This design was run with modified .lib files in place of the original ASAP7 PDK's. Gate delays, capacitances and power were changed (see the excerpt below), so these are not the results of the original ASAP7. The PDK's .lef, .gds and wire RC files are unchanged.

`config.mk`:
```
export PLATFORM = asap7
export DESIGN_NAME = gshare_predictor
export DESIGN_NICKNAME = d
export VERILOG_FILES = /design/src/rtl/gshare_predictor.sv
export SDC_FILE = /design/constraint.sdc
export NUM_CORES = 1
export LEC_CHECK = 0
export ABC_AREA = 1
export BUFFER_PORTS_ARGS = -buffer_cell BUFx2_ASAP7_75t_R
export CAP_MARGIN = 20
export CORE_ASPECT_RATIO = 1.5
export CORE_MARGIN = 2
export CORE_UTILIZATION = 62
export CORNER = TC
export CTS_CLUSTER_DIAMETER = 25
export CTS_CLUSTER_SIZE = 30
export DETAILED_ROUTE_END_ITERATION = 10
export PLACE_DENSITY_LB_ADDON = 0.12
export SYNTH_ARGS = -nofsm -noshare
export SYNTH_HDL_FRONTEND = slang
export SYNTH_SLANG_ARGS = --single-unit
export TC_NLDM_LIB_FILES = /design/modified/asap7sc7p5t_AO_RVT_TT_nldm_211120.lib /design/modified/asap7sc7p5t_INVBUF_RVT_TT_nldm_220122.lib /design/modified/asap7sc7p5t_OA_RVT_TT_nldm_211120.lib /design/modified/asap7sc7p5t_SIMPLE_RVT_TT_nldm_211120.lib /design/modified/asap7sc7p5t_SEQ_RVT_TT_nldm_220123.lib
export TNS_END_PERCENT = 100
```
`constraint.sdc`:
```
# times in ps, capacitances in fF
create_clock -name clk -period 210 [get_ports clk]
set_clock_uncertainty 5 [all_clocks]
set_input_delay 10.5 -clock clk [delete_from_list [all_inputs] [get_ports clk]]
set_output_delay 10.5 -clock clk [all_outputs]
set_load 2 [all_outputs]
```
`src/rtl/gshare_predictor.sv`:
```
// rtl/gshare_predictor.sv - gshare/bimodal branch direction predictor with GHR and init sweep
// Saturating-counter table indexed by PC (optionally xor GHR); speculative GHR with mispredict repair.
module gshare_predictor #(
  parameter int IDX_W  = 5,
  parameter int CTR_W  = 2,
  parameter int HIST_W = 5,
  parameter int MODE   = 1
) (
  input  logic              clk,
  input  logic              rst_n,
  input  logic              clear,
  output logic              ready,
  input  logic              pred_valid,
  input  logic [IDX_W-1:0]  pred_pc_idx,
  output logic              pred_taken,
  output logic [HIST_W-1:0] pred_ghr,
  input  logic              upd_valid,
  input  logic [IDX_W-1:0]  upd_pc_idx,
  input  logic [HIST_W-1:0] upd_ghr,
  input  logic              upd_taken,
  input  logic              upd_mispredict
);

  localparam int DEPTH = 2**IDX_W;
  localparam logic [CTR_W-1:0] INIT_CTR = CTR_W'(2**(CTR_W-1) - 1);
  localparam logic [CTR_W-1:0] CTR_MAX  = '1;

  typedef enum logic {S_INIT, S_RUN} state_t;

  state_t            state;
  state_t            state_next;
  logic [IDX_W-1:0]  init_ptr;
  logic [HIST_W-1:0] ghr;
  logic [CTR_W-1:0]  table_q [DEPTH];

  logic [IDX_W-1:0]  pred_idx;
  logic [IDX_W-1:0]  upd_idx;
  logic [CTR_W-1:0]  upd_ctr;
  logic [CTR_W-1:0]  upd_ctr_next;
  logic [HIST_W:0]   spec_shift;
  logic [HIST_W:0]   repair_shift;

  always_comb begin
    if (MODE == 1) begin
      pred_idx = pred_pc_idx ^ IDX_W'(ghr);
      upd_idx  = upd_pc_idx ^ IDX_W'(upd_ghr);
    end else begin
      pred_idx = pred_pc_idx;
      upd_idx  = upd_pc_idx;
    end
  end

  always_comb begin
    upd_ctr      = table_q[upd_idx];
    upd_ctr_next = upd_ctr;
    if (upd_taken) begin
      if (upd_ctr != CTR_MAX) upd_ctr_next = upd_ctr + CTR_W'(1);
    end else begin
      if (upd_ctr != '0) upd_ctr_next = upd_ctr - CTR_W'(1);
    end
  end

  // Shift through a HIST_W+1 vector so HIST_W=1 needs no special case.
  assign spec_shift   = {ghr, pred_taken};
  assign repair_shift = {upd_ghr, upd_taken};

  always_ff @(posedge clk or negedge rst_n) begin
    if (!rst_n) state <= S_INIT;
    else        state <= state_next;
  end

  always_comb begin
    state_next = state;
    case (state)
      S_INIT:  state_next = (!clear && init_ptr == '1) ? S_RUN : S_INIT;
      S_RUN:   state_next = clear ? S_INIT : S_RUN;
      default: state_next = S_INIT;
    endcase
  end

  always_comb begin
    ready = (state == S_RUN);
  end

  always_ff @(posedge clk or negedge rst_n) begin
    if (!rst_n) begin
      init_ptr <= '0;
      ghr      <= '0;
    end else if (clear) begin
      init_ptr <= '0;
      ghr      <= '0;
    end else if (state == S_INIT) begin
      init_ptr <= init_ptr + IDX_W'(1);
    end else if (upd_valid && upd_mispredict) begin
      ghr <= repair_shift[HIST_W-1:0];
    end else if (pred_valid) begin
      ghr <= spec_shift[HIST_W-1:0];
    end
  end

  // Table has no reset; the INIT sweep is what initialises it.
  always_ff @(posedge clk) begin
    if (state == S_INIT) begin
      table_q[init_ptr] <= INIT_CTR;
    end else if (upd_valid && !clear) begin
      table_q[upd_idx] <= upd_ctr_next;
    end
  end

  assign pred_taken = ready & table_q[pred_idx][CTR_W-1];
  assign pred_ghr   = ghr;

endmodule
```
`asap7_excerpts/config.mk`:
```
# From asap7/config.mk (excerpt)
# A value set with ?= is a default, which the design's own settings replace.
export DONT_USE_CELLS          = *x1p*_ASAP7* *xp*_ASAP7*
export DONT_USE_CELLS          += SDF* ICG*
export IO_PLACER_H             ?= M4
export IO_PLACER_V             ?= M5
export PLACE_DENSITY ?= 0.60
export MIN_ROUTING_LAYER       ?= M2
export MIN_CLK_ROUTING_LAYER   ?= M4
export MAX_ROUTING_LAYER       ?= M7
```
`asap7_excerpts/tech.lef`:
```
# From asap7/lef/asap7_tech_1x_201209.lef (excerpt)
LAYER M2
  TYPE ROUTING ;
  DIRECTION HORIZONTAL ;
  WIDTH 0.018 ;
  PITCH 0.045 0.036 ;
END M2
LAYER M3
  TYPE ROUTING ;
  DIRECTION VERTICAL ;
  PITCH 0.036 ;
  WIDTH 0.018 ;
END M3
LAYER M4
  TYPE ROUTING ;
  DIRECTION HORIZONTAL ;
  PITCH 0.048 ;
  WIDTH 0.024 ;
END M4
LAYER M5
  TYPE ROUTING ;
  DIRECTION VERTICAL ;
  PITCH 0.048 ;
  WIDTH 0.024 ;
END M5
LAYER M6
  TYPE ROUTING ;
  DIRECTION HORIZONTAL ;
  PITCH 0.064 ;
  WIDTH 0.032 ;
END M6
LAYER M7
  TYPE ROUTING ;
  DIRECTION VERTICAL ;
  PITCH 0.064 ;
  WIDTH 0.032 ;
  TYPE ROUTING ;
  DIRECTION VERTICAL ;
END M7
# From asap7/lef/asap7sc7p5t_28_R_1x_220121a.lef (excerpt)
SITE asap7sc7p5t
  CLASS CORE ;
  SIZE 0.054 BY 0.270 ;
END asap7sc7p5t
```
`asap7_excerpts/setRC.tcl`:
```
# From asap7/setRC.tcl (excerpt)
# kohm/um and fF/um, for estimates until the routed wires are extracted.
set_layer_rc -layer M2 -resistance 4.62311E-02 -capacitance 1.84542E-01
set_layer_rc -layer M3 -resistance 3.63251E-02 -capacitance 1.53955E-01
set_layer_rc -layer M4 -resistance 2.03083E-02 -capacitance 1.89434E-01
set_layer_rc -layer M5 -resistance 1.93005E-02 -capacitance 1.71593E-01
set_layer_rc -layer M6 -resistance 1.18619E-02 -capacitance 1.76146E-01
set_layer_rc -layer M7 -resistance 1.25311E-02 -capacitance 1.47030E-01
set_wire_rc -signal -resistance 3.23151E-02 -capacitance 1.73323E-01
set_wire_rc -clock -resistance 5.13971E-02 -capacitance 1.44549E-01
```
`asap7_excerpts/modified/cells.lib`:
```
/* Modified .lib (not the original ASAP7 values) */
/* An excerpt, not the whole library; the values are the modified ones that the flow read. It holds,
   for a selection of cell families, the type with the most instances after synthesis of run 1. Some
   cells of the worst setup path after layout of run 1 are included. Delay tables are given for some
   arcs of that path, cut to the rows and columns near its slews and loads. Where several tables fit
   an arc's edges, the slowest sets its delay; tables that set no delay on this path are left out.
   Further tables are examples, with their first few index points only. All files have the units and
   conditions of the first. Everything else is left out. */
/* /design/modified/asap7sc7p5t_AO_RVT_TT_nldm_211120.lib (modified) */
library (asap7sc7p5t_AO_RVT_TT_nldm_211120) {
  delay_model : table_lookup;
  capacitive_load_unit (1,ff);
  leakage_power_unit : "1pW";
  time_unit : "1ps";
  voltage_unit : "1V";
  input_threshold_pct_fall : 50;
  input_threshold_pct_rise : 50;
  nom_voltage : 0.7;
  output_threshold_pct_fall : 50;
  output_threshold_pct_rise : 50;
  slew_lower_threshold_pct_fall : 10;
  slew_lower_threshold_pct_rise : 10;
  slew_upper_threshold_pct_fall : 90;
  slew_upper_threshold_pct_rise : 90;
  lu_table_template (delay_template_7x7_x1) {
    variable_1 : input_net_transition;
    variable_2 : total_output_net_capacitance;
  }
  power_lut_template (power_template_7x7_x1) {
    variable_1 : input_transition_time;
    variable_2 : total_output_net_capacitance;
  }
  cell (AO21x1_ASAP7_75t_R) {
    area : 0.08748;
    pin (Y) {
      direction : output;
      function : "(A1 * A2) + (B)";
      max_capacitance : 46.08;
      timing () {
        related_pin : "A2";
        timing_sense : positive_unate;
        timing_type : combinational;
        cell_fall (delay_template_7x7_x1) {
          index_1 ("10, 20, 40");
          index_2 ("0.72, 1.44");
          values ( \
            "10.3637, 11.9039", \
            "11.9027, 13.4387", \
            "14.4208, 16.0228" \
          );
        }
      }
    }
    pin (A1) {
      direction : input;
      capacitance : 0.67835;
    }
    pin (A2) {
      direction : input;
      capacitance : 0.695424;
    }
    pin (B) {
      direction : input;
      capacitance : 0.696299;
    }
  }
  cell (AOI21x1_ASAP7_75t_R) {
    area : 0.11664;
    leakage_power () {
      value : 184.091;
    }
    pin (Y) {
      direction : output;
      function : "(!A1 * !B) + (!A2 * !B)";
      max_capacitance : 23.04;
      internal_power () {
        related_pin : "B";
        when : "(!A1 * !A2)";
        rise_power (power_template_7x7_x1) {
          index_1 ("5, 10");
          index_2 ("0.36, 0.72");
          values ( \
            "0.268876, 0.27306", \
            "0.262787, 0.26799" \
          );
        }
      }
    }
    pin (A1) {
      direction : input;
      capacitance : 1.35727;
    }
    pin (A2) {
      direction : input;
      capacitance : 1.17521;
    }
    pin (B) {
      direction : input;
      capacitance : 1.38393;
    }
  }
}
/* /design/modified/asap7sc7p5t_INVBUF_RVT_TT_nldm_220122.lib (modified) */
library (asap7sc7p5t_INVBUF_RVT_TT_nldm_211120) {
  lu_table_template (delay_template_7x7_x1) {
    variable_1 : input_net_transition;
    variable_2 : total_output_net_capacitance;
  }
  cell (BUFx12f_ASAP7_75t_R) {
    area : 0.26244;
    leakage_power () {
      value : 1571.61;
    }
    pin (Y) {
      direction : output;
      function : "A";
      max_capacitance : 368.64;
    }
    pin (A) {
      direction : input;
      capacitance : 2.15545;
    }
  }
  cell (BUFx6f_ASAP7_75t_R) {
    area : 0.1458;
    pin (Y) {
      direction : output;
      function : "A";
      max_capacitance : 184.32;
      timing () {
        related_pin : "A";
        timing_sense : positive_unate;
        timing_type : combinational;
        cell_rise (delay_template_7x7_x1) {
          index_1 ("5, 10, 20, 40");
          index_2 ("2.88, 5.76, 11.52");
          values ( \
            "13.9545, 16.2549, 20.2948", \
            "15.5989, 17.8946, 21.9402", \
            "18.7392, 21.0256, 25.0544", \
            "23.4748, 25.8312, 29.9043" \
          );
        }
      }
    }
    pin (A) {
      direction : input;
      capacitance : 1.10664;
    }
  }
  cell (INVx1_ASAP7_75t_R) {
    area : 0.04374;
    leakage_power () {
      value : 135.571;
    }
    pin (Y) {
      direction : output;
      function : "!A";
      max_capacitance : 46.08;
      timing () {
        related_pin : "A";
        timing_sense : negative_unate;
        timing_type : combinational;
        cell_rise (delay_template_7x7_x1) {
          index_1 ("5, 10");
          index_2 ("0.72, 1.44, 2.88");
          values ( \
            "4.21336, 6.00316, 9.50105", \
            "5.30661, 7.0857, 10.5609" \
          );
        }
      }
    }
    pin (A) {
      direction : input;
      capacitance : 0.663323;
    }
  }
}
/* /design/modified/asap7sc7p5t_OA_RVT_TT_nldm_211120.lib (modified) */
library (asap7sc7p5t_OA_RVT_TT_nldm_211120) {
  lu_table_template (delay_template_7x7_x1) {
    variable_1 : input_net_transition;
    variable_2 : total_output_net_capacitance;
  }
  power_lut_template (power_template_7x7_x1) {
    variable_1 : input_transition_time;
    variable_2 : total_output_net_capacitance;
  }
  cell (OA211x2_ASAP7_75t_R) {
    area : 0.11664;
    pin (Y) {
      direction : output;
      function : "(A1 * B * C) + (A2 * B * C)";
      max_capacitance : 92.16;
      timing () {
        related_pin : "C";
        timing_sense : positive_unate;
        timing_type : combinational;
        when : "(A1 * A2 * B)";
        cell_fall (delay_template_7x7_x1) {
          index_1 ("5, 10, 20");
          index_2 ("1.44, 2.88");
          values ( \
            "20.3532, 22.5834", \
            "21.2563, 23.4995", \
            "23.1572, 25.398" \
          );
        }
      }
    }
    pin (A1) {
      direction : input;
      capacitance : 0.590591;
    }
    pin (A2) {
      direction : input;
      capacitance : 0.625459;
    }
    pin (B) {
      direction : input;
      capacitance : 0.476513;
    }
    pin (C) {
      direction : input;
      capacitance : 0.489389;
    }
  }
  cell (OAI21x1_ASAP7_75t_R) {
    area : 0.11664;
    leakage_power () {
      value : 225.537;
    }
    pin (Y) {
      direction : output;
      function : "(!A1 * !A2) + (!B)";
      max_capacitance : 46.08;
      internal_power () {
        related_pin : "B";
        when : "(!A1 * A2)";
        rise_power (power_template_7x7_x1) {
          index_1 ("5, 10, 20");
          index_2 ("0.72, 1.44");
          values ( \
            "0.268613, 0.271498", \
            "0.260788, 0.266014", \
            "0.257388, 0.258915" \
          );
        }
      }
    }
    pin (A1) {
      direction : input;
      capacitance : 1.346;
    }
    pin (A2) {
      direction : input;
      capacitance : 1.15252;
    }
    pin (B) {
      direction : input;
      capacitance : 1.51333;
    }
  }
}
/* /design/modified/asap7sc7p5t_SIMPLE_RVT_TT_nldm_211120.lib (modified) */
library (asap7sc7p5t_SIMPLE_RVT_TT_nldm_211120) {
  lu_table_template (delay_template_7x7_x1) {
    variable_1 : input_net_transition;
    variable_2 : total_output_net_capacitance;
  }
  cell (AND2x2_ASAP7_75t_R) {
    area : 0.08748;
    leakage_power () {
      value : 253.138;
    }
    pin (Y) {
      direction : output;
      function : "(A * B)";
      max_capacitance : 92.16;
      timing () {
        related_pin : "A";
        timing_sense : positive_unate;
        timing_type : combinational;
        cell_rise (delay_template_7x7_x1) {
          index_1 ("10, 20, 40");
          index_2 ("1.44, 2.88");
          values ( \
            "10.8392, 12.715", \
            "12.0514, 13.924", \
            "14.0445, 15.9483" \
          );
        }
      }
    }
    pin (A) {
      direction : input;
      capacitance : 0.536492;
    }
    pin (B) {
      direction : input;
      capacitance : 0.584217;
    }
  }
  cell (NAND2x1_ASAP7_75t_R) {
    area : 0.08748;
    leakage_power () {
      value : 207.105;
    }
    pin (Y) {
      direction : output;
      function : "(!A) + (!B)";
      max_capacitance : 46.08;
      timing () {
        related_pin : "A";
        timing_sense : negative_unate;
        timing_type : combinational;
        cell_fall (delay_template_7x7_x1) {
          index_1 ("10, 20");
          index_2 ("0.72, 1.44, 2.88");
          values ( \
            "7.49048, 9.29951, 12.8418", \
            "9.0412, 11.1698, 14.9495" \
          );
        }
      }
    }
    pin (A) {
      direction : input;
      capacitance : 1.22783;
    }
    pin (B) {
      direction : input;
      capacitance : 1.22801;
    }
  }
  cell (NOR2x1_ASAP7_75t_R) {
    area : 0.08748;
    leakage_power () {
      value : 103.399;
    }
    pin (Y) {
      direction : output;
      function : "(!A * !B)";
      max_capacitance : 46.08;
      timing () {
        related_pin : "A";
        timing_sense : negative_unate;
        timing_type : combinational;
        cell_rise (delay_template_7x7_x1) {
          index_1 ("5, 10, 20");
          index_2 ("0.72, 1.44, 2.88");
          values ( \
            "8.73638, 11.3774, 16.5801", \
            "10.1517, 12.8136, 18.0434", \
            "12.3989, 15.3609, 20.6188" \
          );
        }
      }
    }
    pin (A) {
      direction : input;
      capacitance : 1.1015;
    }
    pin (B) {
      direction : input;
      capacitance : 1.1189;
    }
  }
  cell (TIEHIx1_ASAP7_75t_R) {
    area : 0.04374;
    leakage_power () {
      value : 2.37622;
    }
    pin (H) {
      direction : output;
      function : "1";
    }
  }
  cell (XNOR2x2_ASAP7_75t_R) {
    area : 0.16038;
    leakage_power () {
      value : 605.535;
    }
    pin (Y) {
      direction : output;
      function : "(A * B) + (!A * !B)";
      max_capacitance : 92.16;
    }
    pin (A) {
      direction : input;
      capacitance : 0.943475;
    }
    pin (B) {
      direction : input;
      capacitance : 0.912138;
    }
  }
  cell (XOR2x2_ASAP7_75t_R) {
    area : 0.16038;
    pin (Y) {
      direction : output;
      function : "(A * !B) + (!A * B)";
      max_capacitance : 92.16;
      timing () {
        related_pin : "A";
        timing_sense : negative_unate;
        timing_type : combinational;
        when : "B";
        cell_rise (delay_template_7x7_x1) {
          index_1 ("20, 40");
          index_2 ("2.88, 5.76, 11.52");
          values ( \
            "29.7974, 34.55, 43.2506", \
            "33.6073, 38.3633, 47.0482" \
          );
        }
      }
    }
    pin (A) {
      direction : input;
      capacitance : 0.893212;
    }
    pin (B) {
      direction : input;
      capacitance : 0.94287;
    }
  }
}
/* /design/modified/asap7sc7p5t_SEQ_RVT_TT_nldm_220123.lib (modified) */
library (asap7sc7p5t_SEQ_RVT_TT_nldm_220123) {
  lu_table_template (delay_template_7x7) {
    variable_1 : input_net_transition;
    variable_2 : total_output_net_capacitance;
  }
  power_lut_template (passive_power_template_7x1) {
    variable_1 : input_transition_time;
  }
  cell (DFFASRHQNx1_ASAP7_75t_R) {
    area : 0.37908;
    pin (QN) {
      direction : output;
      function : "IQN";
      max_capacitance : 46.08;
      timing () {
        related_pin : "CLK";
        timing_sense : non_unate;
        timing_type : rising_edge;
        cell_fall (delay_template_7x7) {
          index_1 ("20, 40");
          index_2 ("2.88, 5.76");
          values ( \
            "41.2145, 48.8705", \
            "44.4451, 52.1034" \
          );
        }
      }
    }
    pin (CLK) {
      direction : input;
      capacitance : 0.481415;
    }
    pin (D) {
      direction : input;
      capacitance : 0.584146;
    }
    pin (RESETN) {
      direction : input;
      capacitance : 0.769382;
    }
    pin (SETN) {
      direction : input;
      capacitance : 1.12263;
    }
    ff (IQN,IQNN) {
      clear : "!SETN";
      clocked_on : "CLK";
      next_state : "!D";
      preset : "!RESETN";
    }
  }
  cell (DFFHQNx1_ASAP7_75t_R) {
    area : 0.2916;
    leakage_power () {
      value : 360.687;
    }
    pin (QN) {
      direction : output;
      function : "IQN";
      max_capacitance : 46.08;
    }
    pin (CLK) {
      direction : input;
      capacitance : 0.493725;
      internal_power () {
        when : "(!D * !QN)";
        fall_power (passive_power_template_7x1) {
          index_1 ("5, 10");
          values ( \
            "0.837802, 0.832791" \
          );
        }
      }
    }
    pin (D) {
      direction : input;
      capacitance : 0.581175;
    }
    ff (IQN,IQNN) {
      clocked_on : "CLK";
      next_state : "!D";
    }
  }
}
```
Results with the modified .lib:
Word-level counts from Yosys, hierarchy flattened
Memories as Yosys holds them, arrays and structs flattened. Cells that the tools add are included.

Register bits after elaboration: 11. Bits in writable memories: 64. Bits of input ports: 22. Output and inout port bits: 7. Word-level logic and storage cells: 42. Memories kept: 1.

Add/sub/neg operators: 3. Eq/ne operators: 3. Multiplexer cells: 19. Bitwise operators: 4. Reduce and logical (&&, ||, !) cells: 9.

Memories: table_q (words 32, width 2, read ports 2, clocked after Yosys merged registers in 0, write ports 1, line 34) `logic [CTR_W-1:0] table_q [DEPTH];`.

Operators by type and width (count): $mux W5 (7); $xor A5 B5 Y5 (2); $mux W2 (4); $mux W1 (7); $add A5 B1 Y5 const B (1); $eq A5 B5 Y1 const B (1); $ne A2 B2 Y1 const B (2); $reduce_bool A2 Y1 (2); $logic_and A1 B1 Y1 (3); $reduce_bool A3 Y1 (1); $add A2 B1 Y2 const B (1); $pmux W1 S2 (1); $reduce_and A2 Y1 (1); $reduce_or A2 Y1 (1); $sub A2 B1 Y2 const B (1); $and A1 B1 Y1 (1); $logic_not A1 Y1 (1); $not A1 Y1 (1).

Depth between registers and ports, before layout
Gate-level depths: netlist of run 1.

Word-level depth: 7. Mapped depth: 14. Depth with buffers taken out: 11.

Least setup slack after synthesis of run 1
No wires, ideal clock.

Kind: reg-to-reg. Start: register state, in the netlist ready. End: memory table_q[31][0]. Setup time: 9.0 ps. Arrival time: 183.0 ps. Required time: 196.0 ps. Slack: 13.0 ps. Stages on the path, launching flop included: 12. Path buffers: 1. Clock period less this slack: 197.0 ps. Cells stage by stage: DFFASRHQNx1 BUFx3 INVx2 AND3x1 INVx2 AO21x1 AO21x1 NOR2x1 AND2x2 INVx1 AND2x2 AOI21x1.

Word-level cells in the longest chain between the ends: 4. Elaborated cells between the ends (all ways): 7. Classes of those cells: mux: 6; reduce/logical: 1.

RTL lines: from (decl) (line 30) `state_t state;`; from (signal assigned) (line 69) `else state <= state_next;`; $mux W1 (line 103) `if (state == S_INIT) begin`; $mux W1 (not written as such) (line 106) `table_q[upd_idx] <= upd_ctr_next;`; $reduce_or A2 Y1 (no source line); $mux W2 (no source line) (tied with other cells); to (decl) (line 34).

Parallel ways exist; a longest one is shown, timed or not.

Final worst setup path of run 1
Start: register ghr[0], in the netlist pred_ghr[0]. End: output port pred_taken.

Word-level cells in the longest chain between the ends: 3.

RTL lines: from (decl) (line 33) `logic [HIST_W-1:0] ghr;`; from (signal assigned) (line 95) `ghr <= repair_shift[HIST_W-1:0];`; from (signal assigned) (line 97) `ghr <= spec_shift[HIST_W-1:0];`; $xor A5 B5 Y5 (line 45) `pred_idx = pred_pc_idx ^ IDX_W'(ghr);`; $mem_v2 Z32 W2; $and A1 B1 Y1 (line 110) `assign pred_taken = ready & table_q[pred_idx][CTR_W-1];`; to (decl) (line 15) `output logic pred_taken,`.

No other way between the ends.

The excerpt's cells in the synthesized netlist of run 1
Cells by type: INVx1 (count 103, area of all instances 4.505 µm²); OAI21x1 (count 92, area of all instances 10.731 µm²); AOI21x1 (count 80, area of all instances 9.331 µm²); AND2x2 (count 76, area of all instances 6.648 µm²); DFFHQNx1 (count 64, area of all instances 18.662 µm²); NOR2x1 (count 41, area of all instances 3.587 µm²); AO21x1 (count 37, area of all instances 3.237 µm²); DFFASRHQNx1 (count 11, area of all instances 4.170 µm²); NAND2x1 (count 10, area of all instances 0.875 µm²); BUFx12f (count 8, area of all instances 2.100 µm²); XNOR2x2 (count 5, area of all instances 0.802 µm²); XOR2x2 (count 5, area of all instances 0.802 µm²); BUFx6f (count 4, area of all instances 0.583 µm²); OA211x2 (count 1, area of all instances 0.117 µm²); TIEHIx1 (count 1, area of all instances 0.044 µm²); types not in the excerpt (15) (count 103, area of all instances 14.667 µm²); all cells (count 641, area of all instances 80.861 µm²).

Slew, load and delay along the final worst setup path of run 1
With extracted wires. A load is pins plus wire; the timer also models wire resistance, so a delay can differ from the table's value at that load.

Kind: reg-to-output. Clock arrival at the launching flip-flop: 61.0 ps.

Arcs: DFFASRHQNx1 (pins CLK to QN, transitions rise to fall, wire delay to the input 0.0 ps, slew at the input 27.4 ps, load 3.05 fF, arc delay 42.8 ps, arrival at the output 103.7 ps); XOR2x2 (pins A to Y, transitions fall to rise, wire delay to the input 0.2 ps, slew at the input 22.6 ps, load 5.15 fF, arc delay 33.8 ps, arrival at the output 137.7 ps); BUFx6f (pins A to Y, transitions rise to rise, wire delay to the input 0.4 ps, slew at the input 21.4 ps, load 6.94 fF, arc delay 21.1 ps, arrival at the output 159.2 ps); NAND2x1 (pins A to Y, transitions rise to fall, wire delay to the input 2.7 ps, slew at the input 17.1 ps, load 0.83 fF, arc delay 8.9 ps, arrival at the output 170.8 ps); AO21x1 (pins A2 to Y, transitions fall to fall, wire delay to the input 0.1 ps, slew at the input 10.6 ps, load 0.54 fF, arc delay 10.0 ps, arrival at the output 180.9 ps); OA211x2 (pins C to Y, transitions fall to fall, wire delay to the input 0.0 ps, slew at the input 4.5 ps, load 2.24 fF, arc delay 21.3 ps, arrival at the output 202.3 ps); OAI21x1 (pins A2 to Y, transitions fall to rise, wire delay to the input 0.5 ps, slew at the input 10.5 ps, load 1.58 fF, arc delay 8.3 ps, arrival at the output 211.1 ps); AND2x2 (pins A to Y, transitions rise to rise, wire delay to the input 0.2 ps, slew at the input 11.7 ps, load 1.62 fF, arc delay 11.2 ps, arrival at the output 222.4 ps); BUFx6f (pins A to Y, transitions rise to rise, wire delay to the input 0.3 ps, slew at the input 6.8 ps, load 2.45 fF, arc delay 14.1 ps, arrival at the output 236.9 ps).

Arrival time: 237.2 ps. Required time: 194.5 ps. Slack: -42.7 ps.

Results with the modified .lib:
==> flow_metrics.env, run 1 <==
export IMPL_fin_util_pct=73.88
export IMPL_whs_ps=4.307
export IMPL_m4_wirelength_microns=117
export IMPL_wl_m3_microns=1016
export IMPL_cts_tree="built"
export IMPL_synth_warning_count=1
export IMPL_nFillCells=649
export IMPL_ys_seq_area_share_pct=28.24
export IMPL_postSynthCellCount=641
export IMPL_leakagePower_nw=155.0
export IMPL_rows=51
export IMPL_grt_pass1_wl_microns=2841
export IMPL_status="complete, but fails checks"
export IMPL_grt_pass1_vias=5772
export IMPL_seqPwrFrac_pct=49.6
export IMPL_combPwrFrac_pct=25.8
export IMPL_hold_path_class="input port to flop"
export IMPL_p_per_area_mw_per_mm2=13380
export IMPL_power_frac_clock_pct=24.6
export IMPL_vdd_ir_drop_max_mv=4.919
export IMPL_initial_core_util_pct=63.59
export IMPL_final_common_cell="INVx1"
export IMPL_synth_area_sq_um=80.86
export IMPL_critical_path_top_cell_by_count="BUFx6f"
export IMPL_drtPass1Iterations=4
export IMPL_clkSinkCount=75
export IMPL_setup_viol=1
export IMPL_wl_microns=1808
export IMPL_avgRoutedWirePerCell_microns=2.088
export IMPL_finalSetupTns_ps=-42.69
export IMPL_die_area_sq_um=239.6
export IMPL_hpwl_microns=1407
export IMPL_overflow=0
export IMPL_start_kind="flop"
export IMPL_rsz0062_at_grt="true"
export IMPL_fp_dieW_microns=13.32
export IMPL_wirelength_m2_microns=584
export IMPL_async_flop_share_pct=14.67
export IMPL_worst_endpoint_required_ps=195
export IMPL_p_switching_w=0.0003828
export IMPL_route_detailed_drc=0
export IMPL_worst_pin_slew_ps=50.91
export IMPL_numCtsBuffers=9
export IMPL_crit_path_end_kind="primary output"
export IMPL_boundaryPins=29
export IMPL_root_buffer="BUFx4"
export IMPL_violations="negative setup slack"
export IMPL_finalCriticalPeriod_ps=252.7
export IMPL_maxCapViolCount=0
export IMPL_grt_max_degree=19
export IMPL_critical_path_slowest_cell="DFFASRHQNx1"
export IMPL_cp_max_fo=5
export IMPL_fmax_mhz=3957
export IMPL_fin_nets=781
export IMPL_synth_cell_type_count=30
export IMPL_port_buffers=28
export IMPL_drive_gt1_share_pct=37.17
export IMPL_drv_slew=0
export IMPL_gp_congestion=0.6293
export IMPL_worstSetupPathType="flop to primary output"
export IMPL_postSynthAreaPerCell_sq_um=0.1261
export IMPL_critPathMaxStageDelay_ps=43
export IMPL_clock_latency_ps=62
export IMPL_htree_levels=3
export IMPL_diodes=0
export IMPL_core_area_sq_um=127.2
export IMPL_die_h_microns=17.99
export IMPL_critPathTopFamily="flip-flops"
export IMPL_ys_ff_latch=75
export IMPL_relSlewSlack_pct=84.09
export IMPL_clk_pin_slew_worst_paths_ps=27
export IMPL_vias=5911
export IMPL_p_total_w=0.001257
export IMPL_clock_path_buffers=2
export IMPL_finalHoldViolCount=0
export IMPL_sw_frac_of_total_pct=30.45
export IMPL_layout_setup_ws_ps=-42.69
export IMPL_crit_chain="XOR2x2, BUFx6f, NAND2x1, AO21x1, OA211x2, OAI21x1, AND2x2, BUFx6f"
export IMPL_p_int_w=0.0008740
export IMPL_ys_flop_type="DFFHQNx1"
export IMPL_drt_iter0_drc=99
export IMPL_viasPerCell=6.826
export IMPL_crit_arrival_ps=237
export IMPL_final_cell_mix="INVx1, OAI21x1, AOI21x1"
export IMPL_synthToLayoutAreaGrowth_pct=16.17
export IMPL_critical_path_buf_inv_count=2
export IMPL_period_share_pct=120.3
export IMPL_antenna_left=0
export IMPL_track_usage_pct=9.288
==> area by class of cell <==
cell class,count,area (sq um),area share [%]
tie cells,11,0.4811,0.5122
clock buffers,10,1.239,1.319
flip-flops and latches,75,22.83,24.31
repair buffers,128,12.38,13.18
multi-input cells,426,48.51,51.64
clock inverters,6,0.5686,0.6053
inverters,108,4.957,5.277
well taps,102,2.974,3.166
==> power groups by stage <==
stage                     combinational (W)  clock, W  sequential (W)
final                              0.000324  0.000309        0.000624
after global routing               0.000334  0.000323        0.000624
after CTS                          0.000321  0.000310        0.000624
after detailed placement           0.000311         0        0.000648
after global placement             0.000308         0        0.000648
after floorplan                    0.000273         0        0.000647
==> worst paths after layout <==
path,from,end,slack (ps),depth (start not counted)
worst min-delay path,upd_mispredict,pred_ghr[0]$_DFFE_PN0P_,4,6
worst min register to register,table_q[0][0]$_DFFE_PP_,table_q[0][0]$_DFFE_PP_,30,2
worst max register to register,pred_ghr[0]$_DFFE_PN0P_,pred_ghr[0]$_DFFE_PN0P_,4,10
max in group asynchronous,rst_n,init_ptr[1]$_DFFE_PN0P_,169,5
worst max-delay path,pred_ghr[0]$_DFFE_PN0P_,pred_taken,-43,8
min in group asynchronous,rst_n,pred_ghr[2]$_DFFE_PN0P_,15,5
==> logic make-up after synthesis <==
family / synth area share (%)
other cells: 0.05409
buf+inv: 11.94
compound gates: 41.38
xor+xnor: 2.200
flops: 28.24
simple gates: 16.19
==> per-stage QoR <==
| stage | cell area (sq um) | cells | setup slack [ps] |
|---|---|---|---|
| after CTS | 93.52 | 863 | -41.78 |
| after global routing | 93.94 | 866 | -48.48 |
| after floorplan | 81.30 | 651 | 13.03 |
| final | 93.94 | 866 | -42.69 |
| after detailed placement | 89.23 | 816 | -2.041 |
| after global placement | 89.23 | 816 | -0.04902 |
==> state kept, by name, summed over array words and instances, names as in the netlist <==
register / count
init_ptr: 5
pred_ghr: 5
ready: 1
table_q: 64
==> Yosys cell counts (6+ instances only) <==
cell type / count / area, sq um
INVx1: 103 / 4.505
OAI21x1: 92 / 10.73
AOI21x1: 80 / 9.331
AND2x2: 76 / 6.648
DFFHQNx1: 64 / 18.66
NOR2x1: 41 / 3.587
AO21x1: 37 / 3.237
AO31x2: 32 / 7.465
AND3x1: 21 / 1.837
OA21x2: 15 / 1.531
DFFASRHQNx1: 11 / 4.170
NAND2x1: 10 / 0.8748
BUFx12f: 8 / 2.100
BUFx2: 8 / 0.5832
BUFx3: 6 / 0.5249
==> what timing repair did <==
item | CTS | global route
hold endpoints to repair | 25 | 1
hold buffers | 27 | 1
pin swaps | 3 | 8
endpoints found under the setup margin | 1 | 1
setup buffers | 2 | 2
gates resized for setup | 4 | 3
cloned | 2 | 0
==> metal layers <==
layer	vias up	track usage (%)	part of all wire [%]
M7	-	0.6619	0.83
M6	4	0.02559	0.055
M5	4	3.139	4.0
M4	65	1.591	6.5
M3	296	22.09	56
M2	3203	17.12	32
M1	2339	-	-
==> worst min-delay path, cell delays in order <==
cell and delay, ps:
BUFx2 14, BUFx2 19, AND2x2 13, AOI21x1 5, OAI21x1 4, BUFx2 15
No activity file was read; power rests on OpenSTA's default activity.
==> inputs of run 2 (changes only) <==
- CORE_UTILIZATION: 62 -> 65
- PLACE_DENSITY: unset -> 0.94
- PLACE_DENSITY_LB_ADDON: 0.12 -> unset
- clock period: 210 -> 330 ps (I/O delays scaled with it)
Results with the modified .lib:
==> run 2 against run 1 <==
Against the previous run:
- the run now ends clean
- non-clock buffer count down 68
- sequential cell count unchanged
- routed wire length down 3.7%
- global-route usage about the same
- sequential power fell by 36%
- hold slack got worse by 0.38 ps
- combinational power down 44%
- die area shrank 3.4%
- critical path type unchanged
==> flow_metrics.env, run 2 (synthesized netlist as in run 1, its figures left out) <==
export IMPL_cp_max_fo=21
export IMPL_vias=5820
export IMPL_sw_frac_of_total_pct=30.24
export IMPL_die_h_microns=17.66
export IMPL_boundaryPins=29
export IMPL_port_buffers=28
export IMPL_gp_congestion=0.6137
export IMPL_antenna_left=0
export IMPL_worst_pin_slew_ps=127.3
export IMPL_hold_path_class="input port to async pin"
export IMPL_grt_max_degree=34
export IMPL_start_kind="flop"
export IMPL_avgRoutedWirePerCell_microns=2.195
export IMPL_clock_path_buffers=2
export IMPL_track_usage_pct=9.333
export IMPL_p_total_w=0.0007489
export IMPL_root_buffer="BUFx4"
export IMPL_drv_slew=0
export IMPL_power_frac_clock_pct=22.7
export IMPL_largest_reg_flops=64
export IMPL_final_cells=793
export IMPL_grt_pass1_wl_microns=2725
export IMPL_maxCapViolCount=0
export IMPL_htree_levels=3
export IMPL_clock_latency_ps=61
export IMPL_p_per_area_mw_per_mm2=8731
export IMPL_relSlewSlack_pct=60.23
export IMPL_p_int_w=0.0005223
export IMPL_hpwl_microns=1263
export IMPL_grt_busiest_layer="M3"
export IMPL_use_m3_pct=21.83
export IMPL_rsz0062_at_grt="false"
export IMPL_worstSetupPathType="flop to primary output"
export IMPL_critical_path_buf_inv_count=1
export IMPL_combPwrFrac_pct=24.2
export IMPL_place_inst=755
export IMPL_rows=49
export IMPL_core_area_sq_um=119.3
export IMPL_grt_pass1_vias=5481
export IMPL_drive_gt1_share_pct=31.08
export IMPL_final_common_cell="INVx1"
export IMPL_critPathMaxStageDelay_ps=55
export IMPL_critical_path_slowest_cell="XOR2x2"
export IMPL_seqPwrFrac_pct=53.1
export IMPL_final_cell_mix="INVx1, OAI21x1, AOI21x1"
export IMPL_die_area_sq_um=231.4
export IMPL_vdd_ir_drop_max_mv=2.556
export IMPL_fin_nets=712
export IMPL_numCtsBuffers=9
export IMPL_cts_resized=0
export IMPL_crit_arrival_ps=252
export IMPL_top_register="table_q"
export IMPL_status="finished, final reports clean"
export IMPL_crit_chain="XOR2x2, NAND2x1, AO21x1, OA211x2, OAI21x1, AND2x2, BUFx2"
export IMPL_viasPerCell=7.339
export IMPL_wl_microns=1741
export IMPL_fp_dieW_microns=13.11
export IMPL_fmax_mhz=3654
export IMPL_initial_core_util_pct=67.78
export IMPL_finalHoldViolCount=0
export IMPL_route_detailed_drc=0
export IMPL_leakagePower_nw=126.4
export IMPL_worst_endpoint_required_ps=309
export IMPL_clkSinkCount=75
export IMPL_gr_usage_m4_pct=2.327
export IMPL_clk_pin_slew_worst_paths_ps=25
export IMPL_synthToLayoutAreaGrowth_pct=6.076
export IMPL_finalSetupTns_ps=0
export IMPL_use_m2_pct=17.90
export IMPL_diodes=0
export IMPL_overflow=0
export IMPL_finalCriticalPeriod_ps=273.7
export IMPL_drtPass1Iterations=4
export IMPL_cts_tree="built"
export IMPL_critPathTopFamily="XOR/XNOR gates"
export IMPL_setup_viol=0
export IMPL_crit_path_end_kind="primary output"
export IMPL_drt_iter0_drc=171
export IMPL_p_switching_w=0.0002265
export IMPL_period_share_pct=82.94
==> run 2: changes by cell type in the layout (fill, tap and decap cells not counted), sizes merged <==
cell / change
BUF: -67
INV: -1
XNOR2: -1
==> run 2: through the flow <==
step / area, sq um / setup slack (ps) / utilization, % / hold WS [ps]
after floorplan: 81.30 / 133.0 / - / -0.5628
after global placement: 82.67 / 66.53 / 69.29 / 25.86
after detailed placement: 82.67 / 64.23 / 69.29 / 26.59
after CTS: 85.77 / 60.56 / 71.89 / 2.638
after global routing: 85.77 / 51.30 / 71.89 / 2.381
final: 85.77 / 56.29 / 71.89 / 3.927
==> run 2: layout make-up <==
cell class	instances	area, sq um
repair buffers	60	4.811
well taps	98	2.858
flip-flops and latches	75	22.83
clock inverters	5	0.3353
tie cells	11	0.4811
fillers	505	33.53
inverters	108	4.957
multi-input cells	425	48.33
clock buffers	11	1.166
==> run 2: power groups by stage <==
stage / combinational, W / sequential (W) / clock [W]
after floorplan: 0.000174 / 0.000412 / 0
after global placement: 0.000172 / 0.000412 / 0
after detailed placement: 0.000175 / 0.000412 / 0
after CTS: 0.000179 / 0.000397 / 0.000169
after global routing: 0.000187 / 0.000397 / 0.000178
final: 0.000181 / 0.000397 / 0.000170
==> run 2: worst reg2reg max path, stage by stage, from the launching register on <==
cell and delay (ps):
DFFASRHQNx1 53, INVx2 16, AND3x1 21, INVx2 13, OA21x2 19, INVx1 9
NOR2x1 37, AND2x2 24, INVx1 7, AND2x2 10, AO31x2 12
==> run 2: routing by layer <==
layer  wire length [microns]  up-vias
M1                         -     2202
M2                       524     3110
M6                         0        0
M7                         0        -
M4                       166       77
M3                       979      431
M5                        70        0
==> run 2: path summary, 6_finish.rpt <==
path / from / endpoint / slack (ps) / cells past startpoint
max: pred_ghr[0]$_DFFE_PN0P_ / pred_taken / 56 / 7
min: rst_n / init_ptr[4]$_DFFE_PN0P_ / 4 / 4
max reg2reg: ready$_DFF_PN0_ / table_q[0][1]$_DFFE_PP_ / 98 / 10
min reg2reg: table_q[0][0]$_DFFE_PP_ / table_q[0][0]$_DFFE_PP_ / 30 / 2
max in group asynchronous: rst_n / init_ptr[1]$_DFFE_PN0P_ / 299 / 4
min in group clk: upd_valid / pred_ghr[0]$_DFFE_PN0P_ / 5 / 5
==> run 2: repair_timing <==
item | CTS | global route
endpoints found under the setup margin | 0 | 0
setup buffers | 0 | 0
hold buffers | 22 | 0
endpoints found under the hold margin | 22 | 0
==> inputs of run 3 (changes only) <==
- CORE_UTILIZATION: 65 -> 56
- PLACE_DENSITY: 0.94 -> 0.87
- clock period: 330 -> 220 ps (I/O delays scaled with it)
Results with the modified .lib:
==> run 3 against run 2 <==
Against the previous run:
- the run now ends with negative setup slack unresolved
- critical path depth grew 1
- clock power grew 49%
- via count grew 1.7%
==> flow_metrics.env, run 3 (synthesized netlist as in run 1, its figures left out) <==
export IMPL_status="complete, but fails checks"
export IMPL_violations="negative setup slack"
export IMPL_critPathMaxStageDelay_ps=43
export IMPL_synthToLayoutAreaGrowth_pct=13.02
export IMPL_boundaryPins=29
export IMPL_fin_util_pct=65.70
export IMPL_diodes=0
export IMPL_vias=5918
export IMPL_finalCriticalPeriod_ps=249.1
export IMPL_clock_path_buffers=2
export IMPL_wl_microns=1764
export IMPL_relSlewSlack_pct=71.27
export IMPL_placed_area_sq_um=86.93
export IMPL_hold_path_class="input port to flop"
export IMPL_worst_pin_slew_ps=91.93
export IMPL_layout_setup_ws_ps=-29.13
export IMPL_pre_cts_ws_ps=-11.09
export IMPL_top_register="table_q"
export IMPL_port_buffers=28
export IMPL_overflow=0
export IMPL_fin_nets=755
export IMPL_crit_arrival_ps=233
export IMPL_fp_dieW_microns=13.81
export IMPL_setup_viol=1
export IMPL_crit_chain="XOR2x2, BUFx6f, NAND2x2, AO21x1, OA211x2, OAI21x1, AND2x2, BUFx6f"
export IMPL_die_area_sq_um=258.5
export IMPL_finalSetupTns_ps=-29.13
export IMPL_grt_pass1_wl_microns=2793
export IMPL_clock_latency_ps=62
export IMPL_critical_path_top_cell_by_count="BUFx6f"
export IMPL_critical_path_slowest_cell="DFFASRHQNx1"
export IMPL_clk_pin_slew_worst_paths_ps=26
export IMPL_fmax_mhz=4014
export IMPL_route_detailed_drc=0
export IMPL_root_buffer="BUFx4"
export IMPL_rsz0062_at_grt="true"
export IMPL_hpwl_microns=1334
export IMPL_grt_pass1_vias=5678
export IMPL_worst_endpoint_required_ps=204
export IMPL_largest_reg_flops=64
export IMPL_grt_max_degree=17
export IMPL_finalHoldViolCount=0
export IMPL_cp_max_fo=5
export IMPL_antenna_left=0
export IMPL_cts_tree="built"
export IMPL_gp_congestion=0.6143
export IMPL_crit_path_end_kind="primary output"
export IMPL_drive_gt1_share_pct=35.09
export IMPL_drt_iter0_drc=100
export IMPL_worstSetupPathType="flop to primary output"
export IMPL_die_h_microns=18.72
export IMPL_avgRoutedWirePerCell_microns=2.090
export IMPL_drv_slew=0
export IMPL_vdd_ir_drop_max_mv=3.795
export IMPL_start_kind="flop"
export IMPL_initial_core_util_pct=58.13
export IMPL_viasPerCell=7.012
export IMPL_clkSinkCount=75
export IMPL_numCtsBuffers=9
export IMPL_p_per_area_mw_per_mm2=12540
export IMPL_maxCapViolCount=0
export IMPL_drtPass1Iterations=4
export IMPL_leakagePower_nw=144.9
export IMPL_htree_levels=3
export IMPL_core_area_sq_um=139.1
export IMPL_reg2reg_slack_ps=13
export IMPL_final_common_cell="INVx1"
export IMPL_track_usage_pct=8.291
export IMPL_final_cell_mix="INVx1, OAI21x1, AOI21x1"
export IMPL_period_share_pct=113.2
export IMPL_rows=53
export IMPL_fin_area_sq_um=91.39
export IMPL_whs_ps=8.008
## run 3: cell types whose count changed in the layout (fill, tap and decap cells not counted), sizes merged
cell,delta
BUF,+42
XNOR2,+1
## run 3: timing repair
item,4_1_cts,5_1_grt
setup buffers,5,1
hold buffers,27,0
gates resized for setup,5,1
pin swaps,8,1
setup endpoints to repair,1,1
gates cloned,2,0
hold endpoints to repair,22,0
## run 3: power by group
part           internal [W]  switching, W
clock              0.000105      0.000148
combinational      0.000112      0.000186
sequential         0.000587    0.00000919
## run 3: metal layers
layer | up-vias | track usage, % | wire length, microns
M5 | 0 | 2.564 | 73
M1 | 2287 | - | -
M3 | 350 | 19.93 | 999
M6 | 0 | 0 | 0
M4 | 64 | 1.373 | 138
M2 | 3217 | 15.70 | 553
M7 | - | 0 | 0
## run 3: cell type report
type / count / area (sq um)
Timing Repair Buffer: 102 / 9.973
Inverter: 108 / 4.957
Clock buffer: 11 / 1.137
Tap cell: 106 / 3.091
Fill cell: 626 / 47.71
Sequential cell: 75 / 22.83
Multi-Input combinational cell: 426 / 48.57
Tie cell: 11 / 0.4811
Clock inverter: 5 / 0.3499
## run 3: per-stage QoR
stage	instances	total power [W]
2_1_floorplan	651	0.0008785
6_report	844	0.001146
4_1_cts	843	0.001143
5_1_grt	844	0.001167
3_5_place_dp	793	0.0009034
3_3_place_gp	793	0.0008989
## run 3: worst paths after layout
path / startpoint / endpoint / cells after the start
hold reg to reg: table_q[27][0]$_DFFE_PP_ / table_q[27][0]$_DFFE_PP_ / 2
min in group asynchronous: rst_n / pred_ghr[4]$_DFFE_PN0P_ / 5
setup reg to reg: pred_ghr[0]$_DFFE_PN0P_ / pred_ghr[0]$_DFFE_PN0P_ / 10
hold / removal: clear / pred_ghr[2]$_DFFE_PN0P_ / 5
setup / recovery: pred_ghr[0]$_DFFE_PN0P_ / pred_taken / 8
max in group asynchronous: rst_n / pred_ghr[0]$_DFFE_PN0P_ / 5
## run 3: critical path: cells and delay by family (launching register included)
kind | cells | cell delay, ps
buffers and inverters | 2 | 36
AO/OA/AOI/OAI | 3 | 38
AND/OR/NAND/NOR | 2 | 18
XOR/XNOR | 1 | 36
flip-flops | 1 | 43
